### src/rtl/mul_div_unit.sv
// ---------------------------------------------------------------------------
// mul_div_unit
//
// Iterative unsigned multiply/divide execution stage. It takes its operands
// from the RegisterFile read ports and returns one write-back (data,
// destination, active-low write enable) to the RegisterFile write port.
// The unit performs one radix-2 step per clock.
//
// Parameters
//   DataWidth   operand/result width; also the number of iteration steps
//   SelectSize  register-select width (matches RegisterFile)
//
// Ports
//   clk_i        system clock, rising edge
//   reset_i      synchronous active-high reset
//   start_i      operation request, accepted only while busy_o is low
//   op_i         0 = multiply (a*b), 1 = divide (a/b)
//   src1_i       operand a (multiplicand / dividend)
//   src2_i       operand b (multiplier / divisor)
//   dst_i        destination register for the result
//   busy_o       high while an operation is in RUN or WB
//   done_o       one-cycle pulse in WB
//   result_o     low product word / quotient
//   reg_we_o     active-low RegisterFile write enable, low only in WB
//   reg_dst_o    destination register latched at accept
//   div_zero_o   last accepted divide had b == 0 (cleared by the next accept)
//   hi_o         upper product word / remainder (MULDIV_HIGH_WORD_EN only)
//
// Optional feature macro: MULDIV_HIGH_WORD_EN adds the hi_o output.
// ---------------------------------------------------------------------------
module mul_div_unit #(
    parameter int DataWidth  = 16,
    parameter int SelectSize = 3
) (
    input  logic                  clk_i,
    input  logic                  reset_i,
    input  logic                  start_i,
    input  logic                  op_i,
    input  logic [DataWidth-1:0]  src1_i,
    input  logic [DataWidth-1:0]  src2_i,
    input  logic [SelectSize-1:0] dst_i,
    output logic                  busy_o,
    output logic                  done_o,
    output logic [DataWidth-1:0]  result_o,
    output logic                  reg_we_o,
    output logic [SelectSize-1:0] reg_dst_o,
    output logic                  div_zero_o
`ifdef MULDIV_HIGH_WORD_EN
    ,
    output logic [DataWidth-1:0]  hi_o
`endif
);

    localparam int CntWidth = $clog2(DataWidth + 1);
    localparam logic [CntWidth-1:0] CntLoad = CntWidth'(DataWidth);

    localparam logic [1:0] StIdle = 2'd0;
    localparam logic [1:0] StRun  = 2'd1;
    localparam logic [1:0] StWb   = 2'd2;

    logic [1:0]             state_q, state_d;
    logic [CntWidth-1:0]    count_q, count_d;
    // Shared working register: multiply {acc_hi, multiplier/acc_lo},
    // divide {remainder, dividend/quotient}.
    logic [2*DataWidth-1:0] work_q, work_d;
    // Multiply keeps the multiplicand here, divide keeps the divisor.
    logic [DataWidth-1:0]   operand_q, operand_d;
    logic                   op_q, op_d;
    logic [DataWidth-1:0]   result_q, result_d;
    logic [SelectSize-1:0]  reg_dst_q, reg_dst_d;
    logic                   div_zero_q, div_zero_d;
`ifdef MULDIV_HIGH_WORD_EN
    logic [DataWidth-1:0]   hi_q, hi_d;
`endif

    logic [DataWidth:0]     mul_sum;
    logic [2*DataWidth-1:0] mul_next;
    logic [DataWidth:0]     div_shift;
    logic                   div_ge;
    logic [DataWidth-1:0]   div_sub;
    logic [2*DataWidth-1:0] div_next;

    // One radix-2 step of each algorithm, computed from the working register.
    // Multiply adds the multiplicand into the upper half when the current
    // multiplier LSB is set, then shifts the whole accumulator right.
    // Restoring divide shifts the next dividend bit into the remainder and
    // subtracts the divisor when it fits; the subtraction is done modulo
    // 2^DataWidth because a successful subtract always fits in DataWidth bits.
    always_comb begin
        mul_sum   = {1'b0, work_q[2*DataWidth-1:DataWidth]} + {1'b0, operand_q};
        mul_next  = work_q[0] ? {mul_sum, work_q[DataWidth-1:1]}
                              : {1'b0, work_q[2*DataWidth-1:1]};
        div_shift = {work_q[2*DataWidth-1:DataWidth], work_q[DataWidth-1]};
        div_ge    = div_shift >= {1'b0, operand_q};
        div_sub   = div_shift[DataWidth-1:0] - operand_q;
        div_next  = div_ge ? {div_sub, work_q[DataWidth-2:0], 1'b1}
                           : {div_shift[DataWidth-1:0], work_q[DataWidth-2:0], 1'b0};
    end

    // Control FSM and next-state for every register.
    // RUN performs DataWidth steps and then spends one more edge loading the
    // result registers on the way into WB. A divide by zero enters RUN with a
    // zero count, so it skips every step and takes only that load edge.
    always_comb begin
        state_d    = state_q;
        count_d    = count_q;
        work_d     = work_q;
        operand_d  = operand_q;
        op_d       = op_q;
        result_d   = result_q;
        reg_dst_d  = reg_dst_q;
        div_zero_d = div_zero_q;
`ifdef MULDIV_HIGH_WORD_EN
        hi_d       = hi_q;
`endif
        case (state_q)
            StIdle: begin
                if (start_i) begin
                    state_d    = StRun;
                    count_d    = CntLoad;
                    op_d       = op_i;
                    reg_dst_d  = dst_i;
                    div_zero_d = 1'b0;
                    if (op_i) begin
                        operand_d = src2_i;
                        work_d    = {{DataWidth{1'b0}}, src1_i};
                        if (src2_i == '0) begin
                            // Quotient all ones, remainder = dividend.
                            div_zero_d = 1'b1;
                            count_d    = '0;
                            work_d     = {src1_i, {DataWidth{1'b1}}};
                        end
                    end else begin
                        operand_d = src1_i;
                        work_d    = {{DataWidth{1'b0}}, src2_i};
                    end
                end
            end
            StRun: begin
                if (count_q != '0) begin
                    work_d  = op_q ? div_next : mul_next;
                    count_d = count_q - CntWidth'(1);
                end else begin
                    state_d  = StWb;
                    result_d = work_q[DataWidth-1:0];
`ifdef MULDIV_HIGH_WORD_EN
                    hi_d     = work_q[2*DataWidth-1:DataWidth];
`endif
                end
            end
            StWb:    state_d = StIdle;
            default: state_d = StIdle;
        endcase
    end

    // State registers with synchronous reset.
    always_ff @(posedge clk_i) begin
        if (reset_i) begin
            state_q    <= StIdle;
            count_q    <= '0;
            work_q     <= '0;
            operand_q  <= '0;
            op_q       <= 1'b0;
            result_q   <= '0;
            reg_dst_q  <= '0;
            div_zero_q <= 1'b0;
`ifdef MULDIV_HIGH_WORD_EN
            hi_q       <= '0;
`endif
        end else begin
            state_q    <= state_d;
            count_q    <= count_d;
            work_q     <= work_d;
            operand_q  <= operand_d;
            op_q       <= op_d;
            result_q   <= result_d;
            reg_dst_q  <= reg_dst_d;
            div_zero_q <= div_zero_d;
`ifdef MULDIV_HIGH_WORD_EN
            hi_q       <= hi_d;
`endif
        end
    end

    assign busy_o     = (state_q != StIdle);
    assign done_o     = (state_q == StWb);
    assign reg_we_o   = (state_q != StWb);
    assign result_o   = result_q;
    assign reg_dst_o  = reg_dst_q;
    assign div_zero_o = div_zero_q;
`ifdef MULDIV_HIGH_WORD_EN
    assign hi_o       = hi_q;
`endif

endmodule

### config.mk
export PLATFORM = asap7
export DESIGN_NAME = mul_div_unit
export DESIGN_NICKNAME = d
export VERILOG_FILES = /design/src/rtl/mul_div_unit.sv
export SDC_FILE = /design/constraint.sdc
export NUM_CORES = 1
export LEC_CHECK = 0
export BUFFER_PORTS_ARGS = -buffer_cell BUFx2_ASAP7_75t_R
export CAP_MARGIN = 20
export CORE_AREA = 1 1 13.9 14.1
export CORNER = BC
export CTS_CLUSTER_SIZE = 30
export DETAILED_ROUTE_END_ITERATION = 12
export DIE_AREA = 0 0 14.9 15.1
export PLACE_DENSITY = 0.82
export SLEW_MARGIN = 20
export SYNTH_ARGS = -nofsm -noshare
export SYNTH_HDL_FRONTEND = slang
export SYNTH_SLANG_ARGS = --single-unit
### constraint.sdc
# times in ps, capacitances in fF
create_clock -name clk_i -period 330 [get_ports clk_i]
set_clock_uncertainty 10 [all_clocks]
set_input_delay 16.5 -clock clk_i [delete_from_list [all_inputs] [get_ports clk_i]]
set_output_delay 16.5 -clock clk_i [all_outputs]
set_load 10 [all_outputs]
==> run_results.csv, run 1 <==
group,metric,value,unit
synthesis,synthArstFlopShare,0,
clock_network,cts.clk_slew.worst_paths,22,ps
detailed_routing,drtAntennaViolNets,0,
cells_and_area,fill_cells,836,
sta,post-route-min-period,304,ps
synthesis,synth_area,99.0,sq um
setup_path,worst_r2r_path_depth,11,
clock_network,cts_hold_repair.buffers,42,
detailed_routing,m2_length,795,um
die,number_of_top_level_design_ports,62,
placed_design,place_hpwl,1770,um
power_and_ir_drop,power.clock.fraction,0.163,
synthesis,synthesis.nets,860,
clock_network,total_clock_buffers_created_by_cts,9,
synthesis,ys_seq_area_frac,0.224,
detailed_routing,drt-total-wl,2410,um
detailed_routing,first_iter_violations,248,
detailed_routing,route.detailed.vias_per_inst,8.36,
die,area_of_the_placeable_core,167,sq um
power_and_ir_drop,switchingPower,667,uW
detailed_routing,route.detailed.drc,0,
sta,report.final.slew_viol_count,0,
power_and_ir_drop,p_leak,71.6,nW
detailed_routing,route.m4.wl,330,um
cells_and_area,nNetsFinal,932,
setup_path,worst_path_top_cell_family_by_delay,"compound AO/OA/AOI/OAI gates",
clock_network,h-tree-depth,3,
sta,final.period_utilization,0.922,
sta,max-slew-margin-rel,0.557,
global_route,grt_overflow,0,
power_and_ir_drop,pwr_density_cell,15500,nW/um^2
sta,max_slew.worst_pin.slew,142,ps
detailed_routing,drt_pass1_iterations,4,
clock_network,ctsLongestPathBuffers,2,
setup_path,cp_slowest_stage_delay,48,ps
run_status,status,"complete, but fails checks",
worst_hold_path,number_of_cells_on_the_worst_hold_path,4,
detailed_routing,routed-wl-m3,1200,um
clock_network,library_cell_used_as_clock_root_buffer,"BUFx4_ASAP7_75t_R",
die,initial_core_util,0.594,
synthesis,synth_top_area_cell,"DFFHQNx1_ASAP7_75t_R",
sta,final-hold-violation-count,1,
detailed_routing,routed-via-count,8291,
synthesis,syn_avg_cell_area,0.121,sq um
die,die-area,225,sq um
global_route,grt_pass1_vias,7558,
global_route,grt_first_pass_wirelength,3740,um
cells_and_area,final_layout_size_suffix_gt1_frac,0.491,
setup_path,required,360,ps
setup_path,critPathKind,"reg -> reg",
detailed_routing,wl_per_cell,2.43,um
sta,setup_tns,0,ps
synthesis,ys_seq_elements,76,
power_and_ir_drop,combPwrFrac,0.545,
cells_and_area,final_core_utilization,0.649,
setup_path,end_kind,"register",
power_and_ir_drop,seq_power_share,0.292,
setup_path,critical-path-slowest-cell,"DFFHQNx1_ASAP7_75t_R",
setup_path,crit_path_max_fanout,4,
detailed_routing,top_routing_layer_used,"M5",
cells_and_area,layout_common_cells,"BUFx2_ASAP7_75t_R (103), OA211x2_ASAP7_75t_R (77), DFFHQNx1_ASAP7_75t_R (76)",
cells_and_area,mostFrequentLayoutCell,"BUFx2_ASAP7_75t_R",
clock_network,worst_skew_pair.late_latency,50,ps
die,floorplan.die.width,14.9,um
setup_path,critPathArrivalTime,335,ps
power_and_ir_drop,cell_internal_pwr,1.00,mW
global_route,grt_max_degree,34,
sta,whs,-0.0283,ps
worst_hold_path,min_path_type,"in -> reg",
synthesis,netlist_instances,819,
sta,fmax,3290,MHz
setup_path,critical_path_cell_count,11,
sta,setup_repair_after_global_routing_missed_its_margin,"no",
clock_network,cts_tree,"built",
die,placementRows,48,
placed_design,numPortBuffers,61,
power_and_ir_drop,power.share.switching,0.399,
global_route,globalRouteTotalUtil,0.128,
setup_path,crit_path_start_kind,"register",
synthesis,synthDominantCellAreaShare,0.224,
synthesis,commonest_register_cell_after_synthesis,"DFFHQNx1_ASAP7_75t_R",
run_status,violated_checks,"hold timing",
synthesis,post_synth_num_cell_types,42,
setup_path,worst-path-buf-inv,1,
synthesis,synth.top_cells.by_area,"DFFHQNx1_ASAP7_75t_R (22%), OA211x2_ASAP7_75t_R (9.1%), AND2x2_ASAP7_75t_R (6.3%), AO21x1_ASAP7_75t_R (6.2%), XNOR2x2_ASAP7_75t_R (5.8%)",
die,die-height,15.1,um
cells_and_area,antennaDiodeCount,0,
clock_network,cts_sinks,76,
cells_and_area,areaGrowthSynthToFinish,9.30,%
placed_design,finalWeightedCongestion,0.603,
clock_network,post_cts_resize_count,0,
clock_network,cts_setup_buffers,0,
power_and_ir_drop,power.ir.vdd_worst,4.14,mV
flow_run,max_cap_violations,0,
synthesis,yosys_warnings,1,
setup_path,crit_chain,"INVx2 -> FAx1 -> MAJx2 -> MAJx2 -> OA211x2 -> OA21x2 -> OAI21x1 -> XNOR2x2 -> OA211x2 -> AO211x2 -> AOI21x1",
sta,setup_violations,0,
==> metrics by stage <==
step | instance area [sq um] | setup WS, ps | hold slack (ps) | std cells | total power, mW
after detailed placement | 103 | 27.7 | 36.0 | 934 | 1.39
final | 108 | 25.7 | -0.0283 | 992 | 1.67
after CTS | 108 | 29.7 | 0.395 | 992 | 1.66
after global placement | 103 | 31.3 | 36.0 | 934 | 1.37
after global routing | 108 | 20.8 | 0.139 | 992 | 1.71
after floorplan | 99.0 | 34.9 | 24.7 | 819 | 1.29
==> tightest hold or removal path, cell delays in order <==
cell and delay [ps]:
BUFx2_ASAP7_75t_R 11, BUFx2_ASAP7_75t_R 13, AO21x1_ASAP7_75t_R 16, OA21x2_ASAP7_75t_R 16
==> flip-flops by register name, summed over array words and instances, names as in the netlist <==
name and flops:
result_o 16, op_q 1, reg_dst_o 3, count_q 5
div_zero_o 1, work_q 32, operand_q 16, state_q 2
==> metal layers <==
| layer | GRT usage | up-vias |
|---|---|---|
| M6 | 0 | 0 |
| M1 | - | 3026 |
| M7 | 0 | - |
| M5 | 0.0340 | 0 |
| M3 | 0.271 | 750 |
| M4 | 0.0291 | 76 |
| M2 | 0.283 | 4439 |
==> kinds of logic (layout without fill, tap and decap cells) <==
kind of cell               Yosys count  after routing  synth area share
adders and majority gates           15             15            0.0214
xor gates and xnor gates            60             60            0.0981
buffers and inverters              143            220            0.0912
and+or+nand+nor                    252            252             0.230
AOI/OAI and AO/OA                  273            273             0.335
DFF                                 76             76             0.224
==> final cells by class <==
cell class	instances	area, sq um	area share
flip-flops and latches	76	22.2	0.205
multi-input cells	600	67.8	0.627
repair buffers	135	10.4	0.0958
well taps	96	2.80	0.0259
clock buffers	11	1.47	0.0136
inverters	69	3.09	0.0286
clock inverters	5	0.496	0.00458
==> synth_stat cells, drive strengths merged, types with 11 or more instances <==
library cell	instances
AO221	17
OAI21	11
XOR2	18
NAND2	64
AND3	36
INV	69
BUF	74
OR4	11
AOI211	32
OA21	33
XNOR2	42
OA211	77
DFFHQN	76
OR2	17
AO21	70
OR3	29
MAJ	13
AND2	71
==> final timing paths <==
| path | slack [ps] | from | to |
|---|---|---|---|
| setup / recovery | 26 | operand_q[1] | work_q[29] |
| hold / removal | -0.03 | src1_i[9] | work_q[25] |
| setup reg to reg | 26 | operand_q[1] | work_q[29] |
| hold reg to reg | 36 | work_q[4] | work_q[4] |
==> power groups by stage <==
| stage | logic (mW) | registers (mW) | clock network, mW |
|---|---|---|---|
| 3_5_place_dp | 0.885 | 0.500 | 0 |
| 2_1_floorplan | 0.825 | 0.465 | 0 |
| 3_3_place_gp | 0.874 | 0.499 | 0 |
| 4_1_cts | 0.901 | 0.487 | 0.271 |
| 6_report | 0.911 | 0.488 | 0.273 |
| 5_1_grt | 0.938 | 0.491 | 0.282 |
Note: power is estimated with default switching activity, not from simulation.
==> run 2, diff against run 1 <==
- CORE_AREA: 1 1 13.9 14.1 -> 1 1 19.2 10.4
- DIE_AREA: 0 0 14.9 15.1 -> 0 0 20.2 11.4
- PLACE_DENSITY: 0.82 -> 0.81
==> run_results.csv, run 2 (synthesized netlist as in run 1, its figures left out) <==
group,metric,value,unit
run_status,status,"complete, no violations",
setup_path,timing.reg2reg.setup_slack,24,ps
cells_and_area,final_layout_size_suffix_gt1_frac,0.488,
global_route,grt_pass1_vias,7287,
placed_design,placement.setup.worst_slack,26.1,ps
sta,post-route-min-period,306,ps
detailed_routing,route.m4.wl,503,um
die,die-height,11.4,um
clock_network,cts_hold_repair.buffers,41,
power_and_ir_drop,pwr_density_cell,15400,nW/um^2
setup_path,critPathKind,"reg -> reg",
sta,max-slew-margin-rel,0.595,
cells_and_area,final_core_utilization,0.640,
clock_network,h-tree-depth,3,
detailed_routing,drt-total-wl,2500,um
power_and_ir_drop,totalPowerFinal,1.64,mW
setup_path,worst_r2r_path_depth,11,
cells_and_area,antennaDiodeCount,0,
global_route,globalRouteTotalUtil,0.130,
global_route,grt_overflow,0,
clock_network,cts_sinks,76,
worst_hold_path,holdCritStartpoint,"src2_i[8]",
setup_path,critPathArrivalTime,337,ps
setup_path,end_kind,"register",
sta,setup_violations,0,
detailed_routing,top_routing_layer_used,"M5",
detailed_routing,m2_length,899,um
setup_path,crit_path_max_fanout,4,
die,number_of_top_level_design_ports,62,
power_and_ir_drop,power.ir.vdd_worst,3.85,mV
worst_hold_path,min_path_type,"in -> reg",
detailed_routing,drtAntennaViolNets,0,
clock_network,library_cell_used_as_clock_root_buffer,"BUFx4_ASAP7_75t_R",
worst_hold_path,number_of_cells_on_the_worst_hold_path,5,
cells_and_area,largest_reg_flops,32,
clock_network,total_clock_buffers_created_by_cts,9,
detailed_routing,routed-wl-m3,1040,um
clock_network,cts.clk_slew.worst_paths,19,ps
placed_design,dp.cells,901,
clock_network,cts_tree,"built",
die,die-area,230,sq um
cells_and_area,nNetsFinal,927,
sta,final.period_utilization,0.927,
setup_path,required,361,ps
cells_and_area,areaGrowthSynthToFinish,7.65,%
clock_network,worst_skew_pair.late_latency,49,ps
clock_network,post_cts_resize_count,0,
sta,setup_repair_after_global_routing_missed_its_margin,"no",
setup_path,rr_startpoint,"operand_q[1]",
sta,whs,0.279,ps
placed_design,finalWeightedCongestion,0.662,
power_and_ir_drop,p_leak,70.6,nW
die,area_of_the_placeable_core,167,sq um
detailed_routing,route.detailed.drc,0,
sta,fmax,3270,MHz
sta,report.final.slew_viol_count,0,
detailed_routing,first_iter_violations,232,
detailed_routing,routed-via-count,8358,
die,initial_core_util,0.594,
setup_path,crit_path_start_kind,"register",
global_route,grt_first_pass_wirelength,3830,um
worst_hold_path,min_delay_worst_endpoint,"operand_q[8]",
die,placementRows,34,
sta,setup_tns,0,ps
placed_design,numPortBuffers,61,
detailed_routing,wl_per_cell,2.61,um
cells_and_area,final_cells,958,
cells_and_area,max_flop_register,"work_q",
placed_design,place_hpwl,1870,um
global_route,grt_max_degree,34,
sta,max_slew.worst_pin.slew,129,ps
setup_path,r2r_end,"work_q[29]",
placed_design,place_area,102,sq um
cells_and_area,layout_common_cells,"BUFx2_ASAP7_75t_R (104), OA211x2_ASAP7_75t_R (77), DFFHQNx1_ASAP7_75t_R (76)",
flow_run,max_cap_violations,0,
sta,final-hold-violation-count,0,
cells_and_area,final_design_area_no_fill,107,sq um
die,floorplan.die.width,20.2,um
detailed_routing,drt_pass1_iterations,4,
sta,finalWorstSetupSlack,24.2,ps
clock_network,ctsLongestPathBuffers,2,
clock_network,cts_setup_buffers,0,
cells_and_area,mostFrequentLayoutCell,"BUFx2_ASAP7_75t_R",
detailed_routing,route.detailed.vias_per_inst,8.72,
==> run 2: cell types whose count changed in the layout (fill, tap and decap cells not counted) <==
cell / before / now
BUFx24_ASAP7_75t_R: 1 / 0
BUFx3_ASAP7_75t_R: 31 / 26
INVx3_ASAP7_75t_R: 1 / 2
BUFx2_ASAP7_75t_R: 103 / 104
BUFx12_ASAP7_75t_R: 0 / 1
INVx6_ASAP7_75t_R: 1 / 0
INVx5_ASAP7_75t_R: 3 / 1
==> run 2: metal layers <==
layer  global-route usage  up-vias
M4                 0.0618       75
M6                      0        0
M2                  0.333     4395
M1                      -     3017
M5                 0.0234        0
M7                      0        -
M3                  0.220      871
==> run 2: worst max path at each step <==
stage | from | slack (ps) | endpoint
CTS | operand_q[1] | 26 | work_q[29]
detailed placement | operand_q[1] | 26 | work_q[29]
global route | operand_q[1] | 17 | work_q[29]
floorplan | work_q[16] | 35 | work_q[29]
finish | operand_q[1] | 24 | work_q[29]
global placement | operand_q[1] | 34 | work_q[29]
==> run 2: final cells by class <==
class / count / area, sq um
clock inverter: 3 / 0.248
tap: 68 / 1.98
fill: 805 / 60.0
timing repair buffer: 130 / 9.93
multi-input combinational: 600 / 67.8
sequential: 76 / 22.2
inverter: 69 / 3.09
clock buffer: 12 / 1.34
==> run 2: critical path, stage by stage, from the launching register on <==
cell and delay (ps):
DFFHQNx1_ASAP7_75t_R 49, INVx2_ASAP7_75t_R 19, FAx1_ASAP7_75t_R 26, MAJx2_ASAP7_75t_R 26, MAJx2_ASAP7_75t_R 23, OA211x2_ASAP7_75t_R 26, OA21x2_ASAP7_75t_R 24, OAI21x1_ASAP7_75t_R 15
XNOR2x2_ASAP7_75t_R 29, OA211x2_ASAP7_75t_R 23, AO211x2_ASAP7_75t_R 18, AOI21x1_ASAP7_75t_R 8
==> run 2: power breakdown <==
| group | internal [mW] | switching (mW) | leakage, nW | total (mW) |
|---|---|---|---|---|
| Sequential | 0.421 | 0.0705 | 12.3 | 0.492 |
| Clock | 0.102 | 0.132 | 1.22 | 0.234 |
| Combinational | 0.456 | 0.458 | 57.1 | 0.914 |
==> run 3, diff against run 2 <==
- CORE_AREA: 1 1 19.2 10.4 -> 1 1 19 10.3
- DIE_AREA: 0 0 20.2 11.4 -> 0 0 20 11.3
- PLACE_DENSITY: 0.81 -> 0.83
- clock period: 330 -> 385 ps (I/O delays scaled with it)
==> run_results.csv, run 3 (synthesized netlist as in run 1, its figures left out) <==
group,metric,value,unit
clock_network,worst_skew_pair.late_latency,50,ps
cells_and_area,largest_reg_flops,32,
detailed_routing,drt_pass1_iterations,4,
die,number_of_top_level_design_ports,62,
die,floorplan.die.width,20,um
die,die-area,226,sq um
sta,whs,1.25,ps
setup_path,crit_path_max_fanout,12,
setup_path,critical-path-slowest-cell,"DFFHQNx1_ASAP7_75t_R",
setup_path,crit_path_start_kind,"register",
sta,final.period_utilization,0.867,
placed_design,numPortBuffers,61,
detailed_routing,route.detailed.vias_per_inst,8.84,
sta,max-slew-margin-rel,0.342,
global_route,grt_pass1_vias,7384,
detailed_routing,drtAntennaViolNets,0,
die,placementRows,34,
die,initial_core_util,0.601,
sta,report.final.slew_viol_count,0,
detailed_routing,routed-via-count,8340,
placed_design,place_hpwl,1810,um
clock_network,cts_sinks,76,
detailed_routing,first_iter_violations,256,
setup_path,worst_path_top_cell_family_by_delay,"compound AO/OA/AOI/OAI gates",
die,area_of_the_placeable_core,165,sq um
setup_path,required,419,ps
sta,post-route-min-period,334,ps
cells_and_area,final_core_utilization,0.643,
clock_network,ctsLongestPathBuffers,2,
sta,setup_violations,0,
power_and_ir_drop,p_leak,69.9,nW
sta,final-hold-violation-count,0,
flow_run,max_cap_violations,0,
setup_path,critPathKind,"reg -> reg",
run_status,status,"complete, no violations",
power_and_ir_drop,power.ir.vdd_worst,3.49,mV
setup_path,cp_slowest_stage_delay,62,ps
setup_path,crit_chain,"INVx1 -> AO22x1 -> AO32x1 -> AO21x1 -> AOI21x1 -> OAI21x1 -> BUFx3 -> AND3x1 -> OA21x2 -> OA211x2",
cells_and_area,layout_common_cells,"BUFx2_ASAP7_75t_R (100), OA211x2_ASAP7_75t_R (77), DFFHQNx1_ASAP7_75t_R (76)",
cells_and_area,areaGrowthSynthToFinish,6.94,%
clock_network,cts_tree,"built",
cells_and_area,fill_cells,815,
global_route,grt_overflow,0,
clock_network,total_clock_buffers_created_by_cts,9,
detailed_routing,wl_per_cell,2.66,um
global_route,globalRouteTotalUtil,0.135,
worst_hold_path,min_path_type,"in -> reg",
detailed_routing,route.detailed.drc,0,
global_route,grt_first_pass_wirelength,3860,um
cells_and_area,max_flop_register,"work_q",
cells_and_area,mostFrequentLayoutCell,"BUFx2_ASAP7_75t_R",
setup_path,critPathArrivalTime,368,ps
power_and_ir_drop,pwr_density_cell,13800,nW/um^2
cells_and_area,antennaDiodeCount,0,
sta,setup_tns,0,ps
setup_path,worst-path-buf-inv,2,
sta,fmax,2990,MHz
global_route,grt_max_degree,45,
placed_design,finalWeightedCongestion,0.653,
cells_and_area,nNetsFinal,911,
clock_network,library_cell_used_as_clock_root_buffer,"BUFx4_ASAP7_75t_R",
sta,setup_repair_after_global_routing_missed_its_margin,"no",
setup_path,end_kind,"register",
sta,max_slew.worst_pin.slew,211,ps
cells_and_area,final_layout_size_suffix_gt1_frac,0.479,
clock_network,h-tree-depth,3,
clock_network,cts.clk_slew.worst_paths,20,ps
die,die-height,11.3,um
detailed_routing,drt-total-wl,2510,um
run 3: worst min-delay path, cell delays in order:
cell,delay (ps)
BUFx2_ASAP7_75t_R,13
NAND2x1_ASAP7_75t_R,7
OA211x2_ASAP7_75t_R,16
BUFx2_ASAP7_75t_R,13
AOI211x1_ASAP7_75t_R,6
run 3: path summary, 6_finish.rpt:
path               from           end  slack [ps]  cells after the start
max          work_q[20]    work_q[18]          51                     10
min           src2_i[2]  operand_q[2]           1                      5
max reg2reg  work_q[20]    work_q[18]          51                     10
min reg2reg   work_q[3]     work_q[3]          37                      1
run 3: cell type report:
type / count / area [sq um] / share of cell area
flip-flops and latches: 76 / 22.2 / 0.209
multi-input cells: 600 / 67.8 / 0.640
well taps: 68 / 1.98 / 0.0187
clock buffers: 13 / 2.06 / 0.0194
inverters: 69 / 3.09 / 0.0292
clock inverters: 3 / 0.248 / 0.00234
repair buffers: 114 / 8.51 / 0.0805
run 3: per-layer routing:
metal	routed length [um]	track usage	vias up
M7	0	0	-
M6	1	0	0
M5	65	0.0272	2
M4	451	0.0496	83
M3	1080	0.248	848
M2	913	0.335	4422
M1	-	-	2985
run 3: power breakdown:
| part | leakage, nW | switching (mW) | total (mW) | internal, mW |
|---|---|---|---|---|
| Clock | 2.01 | 0.120 | 0.268 | 0.147 |
| Combinational | 55.6 | 0.382 | 0.763 | 0.381 |
| Sequential | 12.3 | 0.0646 | 0.426 | 0.361 |
| Total | 69.9 | 0.567 | 1.46 | 0.889 |
run 3: what timing repair did:
action	4_1_cts	5_1_grt
endpoints found under the hold margin	32	0
setup buffers	0	0
resized for setup	0	0
hold buffers	39	0
run 3: metrics by stage:
stage | area [sq um] | power (mW) | worst slack [ps] | instances
3_5_place_dp | 101 | 1.17 | 55.9 | 888
2_1_floorplan | 99.0 | 1.11 | 89.9 | 819
6_report | 106 | 1.46 | 51.1 | 943
5_1_grt | 106 | 1.49 | 41.4 | 943
3_3_place_gp | 101 | 1.16 | 63.3 | 888
4_1_cts | 106 | 1.44 | 58.4 | 943
